--- src/rtl/sif_fxp_mult.sv ---
// sif_fxp_mult -- pipelined signed fixed-point multiplier with a joined
// two-operand handshake and a ready/valid product output.
//
// The full 2*WIDTH product is optionally rounded half-up, shifted right by
// FRAC, then saturated or wrapped to WIDTH bits. The result passes through
// LATENCY register stages. The whole pipe moves together on en.
//
// Ports
//   clk, rst              clock, asynchronous active-high reset
//   A_vld/A_dat/A_rdy     operand A handshake
//   B_vld/B_dat/B_rdy     operand B handshake; A and B are consumed together
//   P_vld/P_dat/P_rdy     product handshake (registered outputs)
//   P_ovf                 overflow flag for the current P_dat
//   ovf_sticky, ovf_clr   overflow-seen flag and its synchronous clear
module sif_fxp_mult #(
    parameter int WIDTH    = 16,
    parameter int FRAC     = 8,
    parameter int LATENCY  = 3,
    parameter int ROUND    = 1,
    parameter int SATURATE = 1
) (
    input  logic             clk,
    input  logic             rst,
    input  logic             A_vld,
    input  logic [WIDTH-1:0] A_dat,
    output logic             A_rdy,
    input  logic             B_vld,
    input  logic [WIDTH-1:0] B_dat,
    output logic             B_rdy,
    output logic             P_vld,
    output logic [WIDTH-1:0] P_dat,
    input  logic             P_rdy,
    output logic             P_ovf,
    output logic             ovf_sticky,
    input  logic             ovf_clr
);

    generate
        if (WIDTH < 8 || WIDTH > 32) begin : g_bad_width
            $error("sif_fxp_mult: WIDTH must be 8..32");
        end
        if (FRAC < 0 || FRAC > WIDTH - 1) begin : g_bad_frac
            $error("sif_fxp_mult: FRAC must be 0..WIDTH-1");
        end
        if (LATENCY < 1 || LATENCY > 6) begin : g_bad_lat
            $error("sif_fxp_mult: LATENCY must be 1..6");
        end
        if (ROUND < 0 || ROUND > 1) begin : g_bad_round
            $error("sif_fxp_mult: ROUND must be 0 or 1");
        end
        if (SATURATE < 0 || SATURATE > 1) begin : g_bad_sat
            $error("sif_fxp_mult: SATURATE must be 0 or 1");
        end
    endgenerate

    localparam int PW  = 2 * WIDTH + 1;   // product plus one guard bit for the rounding add
    localparam int RSH = (FRAC > 0) ? FRAC - 1 : 0;
    localparam logic [PW-1:0] C_RND = (ROUND != 0 && FRAC > 0) ? (PW'(1) << RSH) : '0;
    localparam logic [WIDTH-1:0] C_MAX = {1'b0, {(WIDTH-1){1'b1}}};
    localparam logic [WIDTH-1:0] C_MIN = {1'b1, {(WIDTH-1){1'b0}}};

    logic [LATENCY:1]  r_vld;
    logic [WIDTH-1:0]  r_dat [1:LATENCY];
    logic [LATENCY:1]  r_ovf;
    logic              r_sticky;

    logic              w_en;
    logic              w_acc;
    logic signed [2*WIDTH-1:0] w_prod;
    logic signed [PW-1:0]      w_rnd;
    logic signed [PW-1:0]      w_shr;
    logic              w_ovf;
    logic [WIDTH-1:0]  w_res;
    logic              w_set;

    // Reset forces en low so neither ready can rise while rst is held.
    assign w_en  = !rst && (!r_vld[LATENCY] || P_rdy);
    assign w_acc = A_vld && B_vld && w_en;
    assign A_rdy = w_en && B_vld;
    assign B_rdy = w_en && A_vld;

    assign w_prod = $signed(A_dat) * $signed(B_dat);
    assign w_rnd  = $signed({w_prod[2*WIDTH-1], w_prod}) + $signed(C_RND);
    assign w_shr  = w_rnd >>> FRAC;
    // In range only if every bit from WIDTH-1 upward matches the sign.
    assign w_ovf  = (w_shr[PW-1:WIDTH-1] != {(WIDTH+2){w_shr[PW-1]}});

    always_comb begin
        w_res = w_shr[WIDTH-1:0];
        if (w_ovf && SATURATE != 0)
            w_res = w_shr[PW-1] ? C_MIN : C_MAX;
    end

    // Data stages load on every enabled edge; bubbles carry don't-care data
    // that is never exposed because its valid bit is 0.
    always_ff @(posedge clk or posedge rst) begin
        if (rst) begin
            r_vld <= '0;
            r_ovf <= '0;
            for (int i = 1; i <= LATENCY; i++) r_dat[i] <= '0;
        end else if (w_en) begin
            r_vld[1] <= w_acc;
            r_dat[1] <= w_res;
            r_ovf[1] <= w_ovf;
            for (int i = 2; i <= LATENCY; i++) begin
                r_vld[i] <= r_vld[i-1];
                r_dat[i] <= r_dat[i-1];
                r_ovf[i] <= r_ovf[i-1];
            end
        end
    end

    // A new overflow transfer beats a coincident clear.
    assign w_set = r_vld[LATENCY] && P_rdy && r_ovf[LATENCY];

    always_ff @(posedge clk or posedge rst) begin
        if (rst)          r_sticky <= 1'b0;
        else if (w_set)   r_sticky <= 1'b1;
        else if (ovf_clr) r_sticky <= 1'b0;
    end

    assign P_vld      = r_vld[LATENCY];
    assign P_dat      = r_dat[LATENCY];
    assign P_ovf      = r_ovf[LATENCY];
    assign ovf_sticky = r_sticky;

endmodule

--- config.mk ---
export PLATFORM = asap7
export DESIGN_NAME = sif_fxp_mult
export DESIGN_NICKNAME = d
export VERILOG_FILES = /design/src/rtl/sif_fxp_mult.sv
export SDC_FILE = /design/constraint.sdc
export NUM_CORES = 1
export LEC_CHECK = 0
export ABC_AREA = 0
export BUFFER_PORTS_ARGS = -buffer_cell BUFx2_ASAP7_75t_R
export CORE_AREA = 1 1 15.4 22.7
export CORNER = TC
export CTS_BUF_LIST = BUFx4_ASAP7_75t_R
export DETAILED_ROUTE_END_ITERATION = 8
export DIE_AREA = 0 0 16.4 23.7
export PLACE_DENSITY = 0.79
export SLEW_MARGIN = 20
export SYNTH_ARGS = -nofsm -noshare
export SYNTH_HDL_FRONTEND = slang
export SYNTH_SLANG_ARGS = --single-unit
--- constraint.sdc ---
# times in ps, capacitances in fF
create_clock -name clk -period 1580 [get_ports clk]
set_clock_uncertainty 15 [all_clocks]
set_input_delay 79 -clock clk [delete_from_list [all_inputs] [get_ports clk]]
set_output_delay 79 -clock clk [all_outputs]
set_load 10 [all_outputs]
--- asap7_excerpts/config.mk ---
# Some lines of asap7/config.mk
# A value set with ?= is a default, which the design's own settings replace.
export DONT_USE_CELLS          = *x1p*_ASAP7* *xp*_ASAP7*
export DONT_USE_CELLS          += SDF* ICG*
export MIN_ROUTING_LAYER       ?= M2
export MIN_CLK_ROUTING_LAYER   ?= M4
export MAX_ROUTING_LAYER       ?= M7
--- asap7_excerpts/tech.lef ---
# Some lines of asap7/lef/asap7_tech_1x_201209.lef
LAYER M1
  TYPE ROUTING ;
  DIRECTION VERTICAL ;
  PITCH 0.036 ;
  WIDTH 0.018 ;
END M1
LAYER M2
  TYPE ROUTING ;
  DIRECTION HORIZONTAL ;
  WIDTH 0.018 ;
  PITCH 0.045 0.036 ;
END M2
LAYER M3
  TYPE ROUTING ;
  DIRECTION VERTICAL ;
  PITCH 0.036 ;
  WIDTH 0.018 ;
END M3
LAYER M4
  TYPE ROUTING ;
  DIRECTION HORIZONTAL ;
  PITCH 0.048 ;
  WIDTH 0.024 ;
END M4
LAYER M5
  TYPE ROUTING ;
  DIRECTION VERTICAL ;
  PITCH 0.048 ;
  WIDTH 0.024 ;
END M5
LAYER M6
  TYPE ROUTING ;
  DIRECTION HORIZONTAL ;
  PITCH 0.064 ;
  WIDTH 0.032 ;
END M6
LAYER M7
  TYPE ROUTING ;
  DIRECTION VERTICAL ;
  PITCH 0.064 ;
  WIDTH 0.032 ;
  TYPE ROUTING ;
  DIRECTION VERTICAL ;
END M7
# Some lines of asap7/lef/asap7sc7p5t_28_R_1x_220121a.lef
SITE asap7sc7p5t
  CLASS CORE ;
  SIZE 0.054 BY 0.270 ;
END asap7sc7p5t
--- asap7_excerpts/setRC.tcl ---
# Some lines of asap7/setRC.tcl
# kohm/um and fF/um, for estimates until the routed wires are extracted.
set_layer_rc -layer M2 -resistance 4.62311E-02 -capacitance 1.84542E-01
set_layer_rc -layer M3 -resistance 3.63251E-02 -capacitance 1.53955E-01
set_layer_rc -layer M4 -resistance 2.03083E-02 -capacitance 1.89434E-01
set_layer_rc -layer M5 -resistance 1.93005E-02 -capacitance 1.71593E-01
set_layer_rc -layer M6 -resistance 1.18619E-02 -capacitance 1.76146E-01
set_layer_rc -layer M7 -resistance 1.25311E-02 -capacitance 1.47030E-01
set_wire_rc -signal -resistance 3.23151E-02 -capacitance 1.73323E-01
set_wire_rc -clock -resistance 5.13971E-02 -capacitance 1.44549E-01
--- asap7_excerpts/cells.lib ---
/* Excerpt of the cell library that the flow read, with its values unchanged. It holds, for a
   selection of cell families, the type with the most instances after synthesis of run 1. Some cells
   of the worst setup path after layout of run 1 are included. Some of that path's arcs have their
   delay table, with only the index points near the path's slews and loads. Of an arc's conditions,
   only those that set its delay on the path are kept. Further tables are examples, with their first
   few index points only. All files have the units and conditions of the first. Everything else is
   left out. */
/* asap7/lib/NLDM/asap7sc7p5t_AO_RVT_TT_nldm_211120.lib.gz */
library (asap7sc7p5t_AO_RVT_TT_nldm_211120) {
  delay_model : table_lookup;
  capacitive_load_unit (1,ff);
  leakage_power_unit : "1pW";
  time_unit : "1ps";
  voltage_unit : "1V";
  nom_temperature : 25;
  nom_voltage : 0.7;
  operating_conditions (PVT_0P7V_25C) {
    process : 1;
    temperature : 25;
    voltage : 0.7;
  }
  lu_table_template (delay_template_7x7_x1) {
    variable_1 : input_net_transition;
    variable_2 : total_output_net_capacitance;
  }
  cell (AO21x1_ASAP7_75t_R) {
    area : 0.08748;
    pin (Y) {
      direction : output;
      function : "(A1 * A2) + (B)";
      timing () {
        related_pin : "B";
        timing_sense : positive_unate;
        timing_type : combinational;
        when : "(!A1 * A2)";
        cell_fall (delay_template_7x7_x1) {
          index_1 ("5, 10, 20");
          index_2 ("0.72, 1.44, 2.88");
          values ( \
            "20.81, 23.8612, 29.1279", \
            "22.0584, 25.1099, 30.3734", \
            "24.6174, 27.6486, 32.9208" \
          );
        }
      }
    }
    pin (A1) {
      direction : input;
      capacitance : 0.556025;
    }
    pin (A2) {
      direction : input;
      capacitance : 0.57002;
    }
    pin (B) {
      direction : input;
      capacitance : 0.570737;
    }
  }
}
/* asap7/lib/NLDM/asap7sc7p5t_INVBUF_RVT_TT_nldm_220122.lib.gz */
library (asap7sc7p5t_INVBUF_RVT_TT_nldm_211120) {
  lu_table_template (delay_template_7x7_x1) {
    variable_1 : input_net_transition;
    variable_2 : total_output_net_capacitance;
  }
  cell (BUFx2_ASAP7_75t_R) {
    area : 0.0729;
    leakage_power () {
      value : 136.426;
    }
    pin (Y) {
      direction : output;
      function : "A";
    }
    pin (A) {
      direction : input;
      capacitance : 0.534279;
    }
  }
  cell (INVx1_ASAP7_75t_R) {
    area : 0.04374;
    leakage_power () {
      value : 51.1588;
    }
    pin (Y) {
      direction : output;
      function : "!A";
      timing () {
        related_pin : "A";
        timing_sense : negative_unate;
        timing_type : combinational;
        cell_fall (delay_template_7x7_x1) {
          index_1 ("40, 80");
          index_2 ("5.76, 11.52, 23.04, 46.08");
          values ( \
            "35.049, 53.655, 90.7296, 165.181", \
            "47.1425, 68.0362, 105.158, 179.514" \
          );
        }
      }
    }
    pin (A) {
      direction : input;
      capacitance : 0.619928;
    }
  }
}
/* asap7/lib/NLDM/asap7sc7p5t_OA_RVT_TT_nldm_211120.lib.gz */
library (asap7sc7p5t_OA_RVT_TT_nldm_211120) {
  lu_table_template (delay_template_7x7_x1) {
    variable_1 : input_net_transition;
    variable_2 : total_output_net_capacitance;
  }
  cell (OA21x2_ASAP7_75t_R) {
    area : 0.10206;
    pin (Y) {
      direction : output;
      function : "(A1 * B) + (A2 * B)";
      timing () {
        related_pin : "B";
        timing_sense : positive_unate;
        timing_type : combinational;
        when : "(A1 * !A2)";
        cell_fall (delay_template_7x7_x1) {
          index_1 ("40, 80");
          index_2 ("1.44, 2.88");
          values ( \
            "28.3945, 31.4929", \
            "36.7889, 40.1235" \
          );
        }
      }
    }
    pin (A1) {
      direction : input;
      capacitance : 0.554684;
    }
    pin (A2) {
      direction : input;
      capacitance : 0.584891;
    }
    pin (B) {
      direction : input;
      capacitance : 0.572654;
    }
  }
}
/* asap7/lib/NLDM/asap7sc7p5t_SIMPLE_RVT_TT_nldm_211120.lib.gz */
library (asap7sc7p5t_SIMPLE_RVT_TT_nldm_211120) {
  lu_table_template (delay_template_7x7_x1) {
    variable_1 : input_net_transition;
    variable_2 : total_output_net_capacitance;
  }
  power_lut_template (power_template_7x7_x1) {
    variable_1 : input_transition_time;
    variable_2 : total_output_net_capacitance;
  }
  cell (AND2x2_ASAP7_75t_R) {
    area : 0.08748;
    leakage_power () {
      value : 149.786;
    }
    pin (Y) {
      direction : output;
      function : "(A * B)";
      timing () {
        related_pin : "B";
        timing_sense : positive_unate;
        timing_type : combinational;
        cell_fall (delay_template_7x7_x1) {
          index_1 ("5, 10, 20, 40");
          index_2 ("1.44, 2.88, 5.76, 11.52");
          values ( \
            "19.0076, 22.1021, 27.4, 37.0981", \
            "20.6979, 23.8095, 29.1045, 38.8141", \
            "24.3725, 27.4639, 32.7735, 42.4365", \
            "30.8326, 34.0313, 39.3245, 49.0644" \
          );
        }
      }
      internal_power () {
        related_pin : "B";
        rise_power (power_template_7x7_x1) {
          index_1 ("5, 10");
          index_2 ("1.44, 2.88, 5.76");
          values ( \
            "0.175097, 0.183024, 0.191141", \
            "0.171715, 0.179555, 0.187858" \
          );
        }
      }
    }
    pin (A) {
      direction : input;
      capacitance : 0.483326;
    }
    pin (B) {
      direction : input;
      capacitance : 0.526322;
    }
  }
  cell (FAx1_ASAP7_75t_R) {
    area : 0.20412;
    leakage_power () {
      value : 212.189;
    }
    pin (CON) {
      direction : output;
      function : "(!A * !B) + (!A * !CI) + (!B * !CI)";
      internal_power () {
        related_pin : "CI";
        when : "(!A * B)";
        rise_power (power_template_7x7_x1) {
          index_1 ("5, 10");
          index_2 ("0.72, 1.44");
          values ( \
            "0.210659, 0.211477", \
            "0.209169, 0.209889" \
          );
        }
      }
    }
    pin (SN) {
      direction : output;
      function : "(A * B * !CI) + (A * !B * CI) + (!A * B * CI) + (!A * !B * !CI)";
      timing () {
        related_pin : "CI";
        timing_sense : non_unate;
        timing_type : combinational;
        cell_fall (delay_template_7x7_x1) {
          index_1 ("20, 40, 80");
          index_2 ("0.72, 1.44");
          values ( \
            "40.9192, 54.6979", \
            "47.3049, 60.9557", \
            "57.1755, 72.532" \
          );
        }
      }
    }
    pin (A) {
      direction : input;
      capacitance : 1.82696;
    }
    pin (B) {
      direction : input;
      capacitance : 1.99671;
    }
    pin (CI) {
      direction : input;
      capacitance : 1.49446;
    }
  }
  cell (NAND2x1_ASAP7_75t_R) {
    area : 0.08748;
    pin (Y) {
      direction : output;
      function : "(!A) + (!B)";
      timing () {
        related_pin : "B";
        timing_sense : negative_unate;
        timing_type : combinational;
        cell_rise (delay_template_7x7_x1) {
          index_1 ("10, 20");
          index_2 ("1.44, 2.88");
          values ( \
            "13.1686, 19.0423", \
            "16.7799, 22.6515" \
          );
        }
      }
    }
    pin (A) {
      direction : input;
      capacitance : 0.990183;
    }
    pin (B) {
      direction : input;
      capacitance : 0.990331;
    }
  }
  cell (XNOR2x2_ASAP7_75t_R) {
    area : 0.16038;
    pin (Y) {
      direction : output;
      function : "(A * B) + (!A * !B)";
      timing () {
        related_pin : "B";
        timing_sense : negative_unate;
        timing_type : combinational;
        when : "!A";
        cell_fall (delay_template_7x7_x1) {
          index_1 ("5, 10, 20, 40");
          index_2 ("1.44, 2.88");
          values ( \
            "34.1295, 37.7838", \
            "35.6131, 39.2336", \
            "38.2382, 41.883", \
            "42.1618, 45.8018" \
          );
        }
      }
    }
    pin (A) {
      direction : input;
      capacitance : 0.972655;
    }
    pin (B) {
      direction : input;
      capacitance : 0.940348;
    }
  }
  cell (XOR2x2_ASAP7_75t_R) {
    area : 0.16038;
    leakage_power () {
      value : 239.295;
    }
    pin (Y) {
      direction : output;
      function : "(A * !B) + (!A * B)";
    }
    pin (A) {
      direction : input;
      capacitance : 0.920837;
    }
    pin (B) {
      direction : input;
      capacitance : 0.972031;
    }
  }
}
The excerpt's cells in the synthesized netlist of run 1
cells by type
  cell                           count  total area (µm²)
  INVx1                          405    17.715
  AND2x2                         251    21.957
  FAx1                           230    46.948
  BUFx2                          90     6.561
  XOR2x2                         70     11.227
  XNOR2x2                        68     10.906
  NAND2x1                        66     5.774
  OA21x2                         51     5.205
  AO21x1                         16     1.400
  types not in the excerpt (28)  350    54.602
  total                          1597   182.294

Cell delays on the worst setup path of the routed design of run 1
With extracted wires. A load is pins plus wire; the timer also models wire resistance, so a delay can differ from the table's value at that load.

launch
  path type = input -> register
  arrival at the input port = 79.0 ps

arc by arc
  cell              pins     edge in and out  input wire delay (ps)  input transition (ps)  fanout  load capacitance (fF)  cell delay (ps)
  BUFx2             A->Y     rise->rise       0.1                    0.3                    23      16.90                  44.2
  XNOR2x2           B->Y     rise->rise       4.6                    84.9                   2       2.35                   44.2
  XNOR2x2           B->Y     rise->fall       0.3                    18.2                   1       0.54                   35.5
  AND2x2            B->Y     fall->fall       0.0                    9.8                    11      10.30                  35.9
  OA21x2            B->Y     fall->fall       1.5                    43.7                   1       0.68                   27.5
  AO21x1            B->Y     fall->fall       0.1                    11.3                   1       1.08                   23.9
  NAND2x1           B->Y     fall->rise       0.1                    13.6                   2       2.74                   19.7
  INVx1             A->Y     rise->fall       0.1                    49.6                   6       12.47                  59.3
  FAx1              B->CON   fall->rise       1.5                    94.7                   2       1.93                   56.4
  FAx1              CON->SN  rise->fall       0.0                    67.8                   1       0.76                   22.4
  INVx1             A->Y     fall->rise       0.1                    42.4                   1       1.62                   22.1
  FAx1              CI->SN   rise->fall       0.2                    25.5                   1       0.66                   41.5
  [... 6 more ...]  -        -                -                      -                      -       -                      -
  OA21x2            A1->Y    fall->fall       0.2                    22.9                   2       1.64                   28.8
  MAJx2             C->Y     fall->fall       0.1                    12.1                   1       1.19                   28.7
  MAJx2             C->Y     fall->fall       0.1                    14.5                   1       1.23                   29.5
  MAJx2             C->Y     fall->fall       0.1                    14.8                   1       1.08                   29.2
  MAJx2             C->Y     fall->fall       0.1                    14.8                   3       1.99                   31.4
  AND2x2            B->Y     fall->fall       0.1                    17.2                   1       0.48                   21.3
  OA211x2           B->Y     fall->fall       0.0                    6.9                    1       1.23                   35.1
  AOI21x1           B->Y     fall->rise       0.1                    14.5                   2       1.55                   16.6
  AND4x1            D->Y     rise->rise       0.1                    21.2                   1       0.44                   30.6
  AO22x1            A1->Y    rise->rise       0.0                    12.1                   2       1.59                   27.2
  AOI211x1          A2->Y    rise->fall       0.1                    20.0                   15      14.46                  96.2
  AOI221x1          C->Y     fall->rise       4.1                    198.6                  1       0.80                   37.0

at the end point
  data arrival time = 1220.9 ps
  data required time = 1600.9 ps
  path slack = 380.0 ps

==> results.sh, run 1 <==
export IMPL_status="finished clean"
export IMPL_initial_utilization=0.588
export IMPL_clockBufferDepth=2
export IMPL_crit_required_ps=1601
export IMPL_dp_hpwl_um=2660
export IMPL_core_area_um2=310
export IMPL_post_cts_resized=0
export IMPL_cts_buffers=5
export IMPL_num_io_pins=59
export IMPL_grt_max_degree=59
export IMPL_die_area_um2=389
export IMPL_cts_tree="done"
export IMPL_via_per_inst=6.48
export IMPL_grtUsagem3=0.241
export IMPL_die_h_um=23.7
export IMPL_maxSlewHeadroom=0.273
export IMPL_cap_violations=0
export IMPL_cp_max_fo=23
export IMPL_end_kind="register"
export IMPL_antenna_left=0
export IMPL_grt_pass1_vias=11700
export IMPL_hold_viol_final=0
export IMPL_hold_buffers=0
export IMPL_min_period_over_period=0.759
export IMPL_mostFrequentLayoutCells="INVx1, AND2x2, FAx1"
export IMPL_final_common_cell="INVx1"
export IMPL_max_clock_freq_ghz=0.833
export IMPL_grt_most_used_layer="M3"
export IMPL_fin_crit_ps=1200
export IMPL_finalSetupViolations=0
export IMPL_tightest_slew_ps=233
export IMPL_worst_setup_path_start_kind="input port"
export IMPL_seq_area_frac_synth=0.114
export IMPL_path_buf_inv=5
export IMPL_worst_setup_path_type="input port to register"
export IMPL_drive_gt1_frac=0.371
export IMPL_grt_use_m4=0.00980
export IMPL_track_usage=0.101
export IMPL_dr_pass1_iters=4
export IMPL_max_stage_delay_ps=116
export IMPL_path_clk_slew_ps=27
export IMPL_num_vias=11600
export IMPL_final_nets=1892
export IMPL_ys_types=37
export IMPL_rsz0062_at_grt="false"
export IMPL_syn_cell_area_um2=182
export IMPL_critPathSlowestCell="FAx1"
export IMPL_routed_wl_um=3040
export IMPL_crit_family="adder cells"
export IMPL_syn_to_final_growth_pct=2.95
export IMPL_grtUsagem2=0.219
export IMPL_grt_pass1_wl_um=5320
export IMPL_final_max_slew_viol_count=0
export IMPL_drtIter0Drc=329
export IMPL_post_drt_wl_per_cell_um=1.70
export IMPL_cts_setup_buffers=0
export IMPL_fin_setup_tns_ps=0
export IMPL_synth_seq_cells=55
export IMPL_n_fill_cell=1622
export IMPL_antennaDiodeCount=0
export IMPL_overflow=0
export IMPL_clock_root_buffer="BUFx4"
export IMPL_clock_sinks=55
export IMPL_h_tree_depth=2
export IMPL_clk_latency_ps=59
export IMPL_syn_area_per_cell_um2=0.114
export IMPL_globalplace_congestion=0.541
export IMPL_drc_errors=0
export IMPL_worstPathArrival_ps=1221
export IMPL_hp_class="input port to register"
export IMPL_fp_row_count=80
export IMPL_die_w_um=16.4
export IMPL_synth_warnings=1
export IMPL_synthCells=1597
export IMPL_io_buffers=58
## sequential cells by signal, summed over array words and instances, names as in the netlist
name,cells
r_dat,32
r_vld,3
r_ovf,3
ovf_sticky,1
P_dat,16
## stage by stage
| stage | instances | setup WS [ps] | cell area (um2) | hold slack [ps] | utilization |
|---|---|---|---|---|---|
| floorplan | 1651 | 420 | 185 | 40.5 | - |
| global placement | 1775 | 337 | 186 | 43.5 | 0.601 |
| detailed placement | 1775 | 320 | 186 | 43.5 | 0.601 |
| CTS | 1783 | 381 | 187 | 12.6 | 0.603 |
| global route | 1785 | 333 | 188 | 11.5 | 0.605 |
| finish | 1785 | 380 | 188 | 14.0 | 0.605 |
## layer usage
layer  wire length (um)  part of all wire
M2                  936              0.31
M3                 1800              0.59
M4                  253             0.083
M5                   52             0.017
M6                    0                 0
M7                    0                 0
## worst register-to-register path, stage by stage, from the launching register on
cell         delay [ps]
DFFASRHQNx1          73
OA21x2              109
AND3x1              125
AOI221x1             45
## kinds of logic after synthesis
kind of cell,after synthesis,synth area share
fa+ha+maj,289,0.300
xor+xnor,144,0.127
flops,55,0.114
other cells,1,0.000240
buf+inv,500,0.137
simple gates,465,0.227
compound gates,143,0.0944
## synthesized netlist by cell type
master / count / area share
OA31x2: 1 / 0.0012
AND2x2: 251 / 0.12
OAI21x1: 9 / 0.0058
AO21x1: 16 / 0.0077
AND2x4: 1 / 0.00080
AOI22x1: 1 / 0.00080
OR2x2: 20 / 0.0096
TIEHIx1: 1 / 0.00024
INVx1: 405 / 0.097
AO22x1: 3 / 0.0022
BUFx6f: 3 / 0.0024
DFFASRHQNx1: 55 / 0.11
AO21x2: 1 / 0.00056
AO32x1: 3 / 0.0019
XNOR2x2: 68 / 0.060
OR5x1: 4 / 0.0026
NAND3x1: 3 / 0.0026
AOI221x1: 15 / 0.017
NAND2x1: 66 / 0.032
OA22x2: 2 / 0.0016
NOR2x1: 57 / 0.027
BUFx3: 2 / 0.00096
AND3x1: 32 / 0.015
AND4x1: 14 / 0.0078
BUFx2: 90 / 0.036
AND5x1: 2 / 0.0013
OA21x2: 51 / 0.029
FAx1: 230 / 0.26
AOI21x1: 28 / 0.018
XNOR2x1: 6 / 0.0058
AOI211x1: 3 / 0.0029
MAJx2: 59 / 0.042
XOR2x2: 70 / 0.062
OA211x2: 9 / 0.0058
AO221x1: 1 / 0.00080
OR3x1: 8 / 0.0038
OR4x1: 7 / 0.0039
## area by class of cell
class	count	area (um2)	area share
clock inverters	3	0.190	0.00101
repair buffers	61	4.81	0.0256
inverters	405	17.7	0.0945
tie cells	55	2.41	0.0128
multi-input cells	1041	137	0.727
clock buffers	5	0.510	0.00272
flip-flops and latches	55	20.8	0.111
well taps	160	4.67	0.0249
## final timing paths
path / from / end / slack (ps) / cells past startpoint
worst min-delay path: rst / r_vld[3]$_DFFE_PP0P_ / 14 / 2
max in group asynchronous: rst / r_dat[20]$_DFFE_PP0P_ / 1430 / 4
min in group asynchronous: rst / r_vld[1]$_DFFE_PP0P_ / 18 / 2
worst max register to register: r_vld[3]$_DFFE_PP0P_ / r_dat[37]$_DFFE_PP0P_ / 1205 / 3
worst max-delay path: B_dat[1] / r_dat[37]$_DFFE_PP0P_ / 380 / 29
worst min register to register: r_vld[2]$_DFFE_PP0P_ / r_vld[3]$_DFFE_PP0P_ / 42 / 1
Power of run 1 is left out: the tool's default activity adds up to more than one toggle a clock period on the data nets, which glitch-free logic cannot reach.
==> inputs of run 2 (changes only) <==
CORE_AREA = 1 1 15.6 23.1   (was 1 1 15.4 22.7)
DIE_AREA = 0 0 16.6 24.1   (was 0 0 16.4 23.7)
PLACE_DENSITY = 0.8   (was 0.79)
clock period = 1095 ps   (was 1580 ps; I/O delays follow)
==> run 2 against run 1 <==
  * Non-clock buffer count increased by 23
  * Hold slack got worse by 12 ps
  * Count of clock-buffer cells in the layout unchanged
  * Cell area increased by 1.2%
  * Cell count increased by 1.4%
  * First-iteration DRC count decreased by 22%
  * Largest cell class unchanged
==> results.sh, run 2 (synthesis gave the netlist of run 1 again) <==
export IMPL_status="finished clean"
export IMPL_die_area_um2=400
export IMPL_cts_buffers=5
export IMPL_syn_to_final_growth_pct=4.23
export IMPL_worst_setup_path_type="input port to register"
export IMPL_track_usage=0.0970
export IMPL_r2r_cells=3
export IMPL_final_common_cell="INVx1"
export IMPL_die_w_um=16.6
export IMPL_grt_max_degree=59
export IMPL_grt_use_m4=0.0145
export IMPL_mostFrequentLayoutCells="INVx1, AND2x2, FAx1"
export IMPL_grtUsagem2=0.200
export IMPL_crit_family="adder cells"
export IMPL_r2r_setup_slack_ps=724
export IMPL_via_per_inst=6.40
export IMPL_worst_setup_path_start_kind="input port"
export IMPL_path_buf_inv=8
export IMPL_path_clk_slew_ps=30
export IMPL_globalplace_congestion=0.570
export IMPL_hold_viol_final=0
export IMPL_drtIter0Drc=255
export IMPL_num_io_pins=59
export IMPL_finalSetupViolations=0
export IMPL_overflow=0
export IMPL_grtUsagem3=0.238
export IMPL_routed_wl_um=3060
export IMPL_worst_slack_ps=46.4
export IMPL_core_area_um2=318
export IMPL_tightest_slew_ps=210
export IMPL_final_max_slew_viol_count=0
export IMPL_largest_reg_flops=32
export IMPL_antenna_left=0
export IMPL_final_nets=1915
export IMPL_stdcell_count=1810
export IMPL_dp_hpwl_um=2660
export IMPL_fp_row_count=81
export IMPL_h_tree_depth=2
export IMPL_antennaDiodeCount=0
export IMPL_min_period_over_period=0.958
export IMPL_hp_class="input port to asynchronous set/reset pin"
export IMPL_fin_crit_ps=1049
export IMPL_end_kind="register"
export IMPL_num_vias=11600
export IMPL_crit_required_ps=1130
export IMPL_timing_rr_end="r_dat[37]$_DFFE_PP0P_"
export IMPL_dr_pass1_iters=4
export IMPL_maxSlewHeadroom=0.342
export IMPL_critPathSlowestCell="FAx1"
export IMPL_post_drt_wl_per_cell_um=1.69
export IMPL_cap_violations=0
export IMPL_grt_pass1_vias=11700
export IMPL_cp_max_fo=16
export IMPL_clockBufferDepth=2
export IMPL_max_stage_delay_ps=95
export IMPL_max_clock_freq_ghz=0.954
export IMPL_top_register="r_dat"
export IMPL_die_h_um=24.1
export IMPL_initial_utilization=0.574
export IMPL_rsz0062_at_grt="false"
export IMPL_cts_tree="done"
export IMPL_io_buffers=58
export IMPL_clock_sinks=55
export IMPL_drc_errors=0
export IMPL_dp_slack_ps=-26.8
export IMPL_drive_gt1_frac=0.381
export IMPL_dp_cells=1797
export IMPL_worstPathArrival_ps=1084
export IMPL_fin_setup_tns_ps=0
export IMPL_clock_root_buffer="BUFx4"
export IMPL_clk_latency_ps=60
export IMPL_timing_rr_start="r_vld[3]$_DFFE_PP0P_"
export IMPL_grt_pass1_wl_um=5340
export IMPL_grt_most_used_layer="M3"
==> run 2: metal layers <==
layer,wire (um),vias to the layer above,share of wire
M7,0,-,0
M6,0,0,0
M5,37,0,0.012
M4,250,36,0.082
M3,1830,545,0.60
M2,939,6762,0.31
M1,-,4234,-
==> run 2: worst register-to-register path: cells and delay by family, from the launching register on <==
kind / cells / stage delay [ps]
flip-flops: 1 / 73
AO/OA/AOI/OAI: 2 / 158
AND/OR/NAND/NOR: 1 / 118
==> run 2: through the flow <==
step                 util  hold WS [ps]  cell area, um2
finish              0.598          2.21             190
global route        0.598          2.47             190
CTS                 0.596          3.55             189
detailed placement  0.593          43.4             188
global placement    0.593          43.1             188
floorplan               -          36.4             185
==> run 2: cell type report <==
class / instances / area, um2
Tap cell: 162 / 4.72
Timing Repair Buffer: 84 / 7.00
Multi-Input combinational cell: 1041 / 137
Inverter: 405 / 17.8
Fill cell: 1632 / 128
Sequential cell: 55 / 20.8
Clock buffer: 5 / 0.510
Tie cell: 55 / 2.41
Clock inverter: 3 / 0.233
==> run 2: repair_timing <==
action                     in CTS  in global routing
setup buffers                   0                  1
hold buffers                    2                  0
resized for setup               0                  0
setup endpoints to repair       0                  6
hold endpoints to repair        2                  0
==> run 2: worst max path at each step <==
stage / start / endpoint / slack, ps / cells past startpoint
2_1_floorplan: B_dat[1] / r_dat[34]$_DFFE_PP0P_ / 1 / 31
3_3_place_gp: B_dat[2] / r_dat[34]$_DFFE_PP0P_ / -7 / 29
3_5_place_dp: B_dat[2] / r_dat[36]$_DFFE_PP0P_ / -27 / 29
4_1_cts: B_dat[2] / r_dat[36]$_DFFE_PP0P_ / 41 / 29
5_1_grt: B_dat[15] / r_dat[37]$_DFFE_PP0P_ / 1 / 29
6_report: B_dat[15] / r_dat[37]$_DFFE_PP0P_ / 46 / 29
Power of run 2 is left out for the same reason.
==> inputs of run 3 (changes only) <==
ABC_AREA = 1   (was 0)
CORE_AREA = 1 1 15.9 23.4   (was 1 1 15.6 23.1)
DIE_AREA = 0 0 16.9 24.4   (was 0 0 16.6 24.1)
==> run 3 against run 2 <==
  * Via count increased by 1.6%
  * Cell area rose by 2.8%
  * Synthesized cell count up 6.8%
  * Global-route usage decreased by 0.25 points
  * Die area rose by 3.1%
  * Sequential share of layout area shrank 0.30 points
  * Register-to-register slack better by 19 ps
  * Hold slack better by 4.5 ps
  * Synthesized area grew 3.5%
  * Maximum frequency increased by 1.7%
  * Routed wire length fell by 3.3%
  * Largest cell class unchanged
  * Highest routed layer unchanged
==> results.sh, run 3 <==
export IMPL_r2r_cells=5
export IMPL_wl_m3_um=1830
export IMPL_core_area_um2=329
export IMPL_worst_slack_ps=64.0
export IMPL_worst_setup_path_type="input port to register"
export IMPL_cp_max_fo=16
export IMPL_holdPathStages=2
export IMPL_globalplace_congestion=0.563
export IMPL_wl_m2_um=864
export IMPL_hp_start="P_rdy"
export IMPL_crit_required_ps=1118
export IMPL_drive_gt1_frac=0.300
export IMPL_die_w_um=16.9
export IMPL_ys_top_cells_by_count="INVx1, AND2x2, FAx1"
export IMPL_grt_pass1_vias=12500
export IMPL_syn_area_per_cell_um2=0.111
export IMPL_fin_crit_ps=1031
export IMPL_hold_buffers=1
export IMPL_grtUsagem2=0.182
export IMPL_tightest_slew_ps=196
export IMPL_max_stage_delay_ps=101
export IMPL_yosysMostFrequentCell="INVx1"
export IMPL_synth_warnings=1
export IMPL_cts_tree="done"
export IMPL_antennaDiodeCount=0
export IMPL_ys_types=38
export IMPL_rsz0062_at_grt="false"
export IMPL_end_kind="register"
export IMPL_critPathSlowestCell="FAx1"
export IMPL_drc_errors=0
export IMPL_top_register="r_dat"
export IMPL_synth_largest_area_cell="FAx1"
export IMPL_grtUsagem3=0.242
export IMPL_timing_rr_start="r_vld[3]$_DFFE_PP0P_"
export IMPL_num_vias=11800
export IMPL_antenna_left=0
export IMPL_mostFrequentLayoutCells="INVx1, AND2x2, FAx1"
export IMPL_fp_row_count=82
export IMPL_maxSlewHeadroom=0.388
export IMPL_final_common_cell="INVx1"
export IMPL_synth_area_top_cells="FAx1, AND2x2, DFFASRHQNx1, INVx1, XOR2x2"
export IMPL_grt_most_used_layer="M3"
export IMPL_initial_utilization=0.574
export IMPL_holdPathEnd="ovf_sticky$_DFFE_PP0P_"
export IMPL_synthFlopType="DFFASRHQNx1"
export IMPL_worst_setup_path_start_kind="input port"
export IMPL_num_io_pins=59
export IMPL_syn_cell_area_um2=189
export IMPL_overflow=0
export IMPL_synthCells=1705
export IMPL_cts_buffers=5
export IMPL_fin_setup_tns_ps=0
export IMPL_via_per_inst=6.13
export IMPL_final_max_slew_viol_count=0
export IMPL_dp_hpwl_um=2740
export IMPL_dr_pass1_iters=4
export IMPL_dp_slack_ps=-4.28
export IMPL_io_buffers=58
export IMPL_die_area_um2=412
export IMPL_synth_top_area_share=0.249
export IMPL_path_buf_inv=5
export IMPL_hold_viol_final=0
export IMPL_max_clock_freq_ghz=0.970
export IMPL_n_fill_cell=1716
export IMPL_seq_area_frac_synth=0.111
export IMPL_grt_use_m4=0.0103
export IMPL_worst_path_most_repeated_cell="FAx1"
export IMPL_cap_violations=0
export IMPL_min_period_over_period=0.942
export IMPL_syn_to_final_growth_pct=3.56
export IMPL_r2r_setup_slack_ps=743
export IMPL_clock_sinks=55
export IMPL_hp_class="input port to register"
export IMPL_path_clk_slew_ps=25
export IMPL_post_drt_wl_per_cell_um=1.54
export IMPL_clk_latency_ps=59
export IMPL_track_usage=0.0946
export IMPL_drtIter0Drc=232
export IMPL_crit_family="adder cells"
export IMPL_clock_root_buffer="BUFx4"
export IMPL_clockBufferDepth=2
export IMPL_timing_rr_end="r_dat[36]$_DFFE_PP0P_"
export IMPL_dr_wl_m4_um=200
export IMPL_grt_pass1_wl_um=5350
export IMPL_synth_seq_cells=55
export IMPL_worstPathArrival_ps=1054
export IMPL_grt_max_degree=65
export IMPL_async_flop_share=1.00
export IMPL_routed_wl_um=2960
export IMPL_final_nets=2024
export IMPL_cts_setup_buffers=0
export IMPL_finalSetupViolations=0
export IMPL_die_h_um=24.4
export IMPL_largest_reg_flops=32
export IMPL_h_tree_depth=2
export IMPL_post_cts_resized=0
export IMPL_status="finished clean"
## run 3: cell count changes after synthesis, moves of 33 or more
cell     previous run  this run
XOR2x2             70       111
XNOR2x2            68        19
AND2x2            251       284
AOI21x1            28        79
AO21x1             16        70
OAI21x1             9        46
INVx1             405       443
NOR2x1             57       123
OA21x2             51         4
MAJx2              59         5
## run 3: metal layers
layer	vias to the layer above	share of wire
M6	0	0
M3	500	0.62
M2	6773	0.29
M1	4441	-
M7	-	0
M5	0	0.021
M4	51	0.068
## run 3: how the worst max path moves through the flow
stage,start,endpoint,slack (ps),cells past startpoint
final,B_dat[8],r_dat[39]$_DFFE_PP0P_,64,28
after global routing,B_dat[8],r_dat[38]$_DFFE_PP0P_,23,28
after CTS,B_dat[8],r_dat[39]$_DFFE_PP0P_,61,28
after detailed placement,B_dat[8],r_dat[39]$_DFFE_PP0P_,-4,28
after global placement,B_dat[8],r_dat[36]$_DFFE_PP0P_,13,28
after floorplan,A_dat[15],r_dat[34]$_DFFE_PP0P_,13,29
## run 3: kinds of logic after synthesis
kind of cell,count (synthesis),share of synthesized area
AND/OR/NAND/NOR,537,0.263
buffers and inverters,531,0.139
adder cells (fa/ha/maj),235,0.252
AO/OA/AOI/OAI,214,0.123
XOR/XNOR,132,0.112
flip-flops,55,0.111
other,1,0.000232
## run 3: per-stage QoR
stage	instance area, um2	hold WS (ps)	utilization	cells
2_1_floorplan	191	43.2	-	1759
3_3_place_gp	195	44.7	0.592	1911
3_5_place_dp	195	45.3	0.592	1911
4_1_cts	195	0.412	0.594	1919
5_1_grt	195	3.01	0.594	1920
6_report	195	6.75	0.594	1920
## run 3: layout make-up
type	count	area, um2	area share
Inverter	451	19.9	0.102
Tap cell	164	4.78	0.0245
Multi-Input combinational cell	1118	142	0.725
Sequential cell	55	20.8	0.107
Tie cell	55	2.41	0.0123
Timing Repair Buffer	70	5.25	0.0269
Clock buffer	5	0.510	0.00261
Clock inverter	2	0.117	0.000597
Power of run 3 is left out for the same reason.
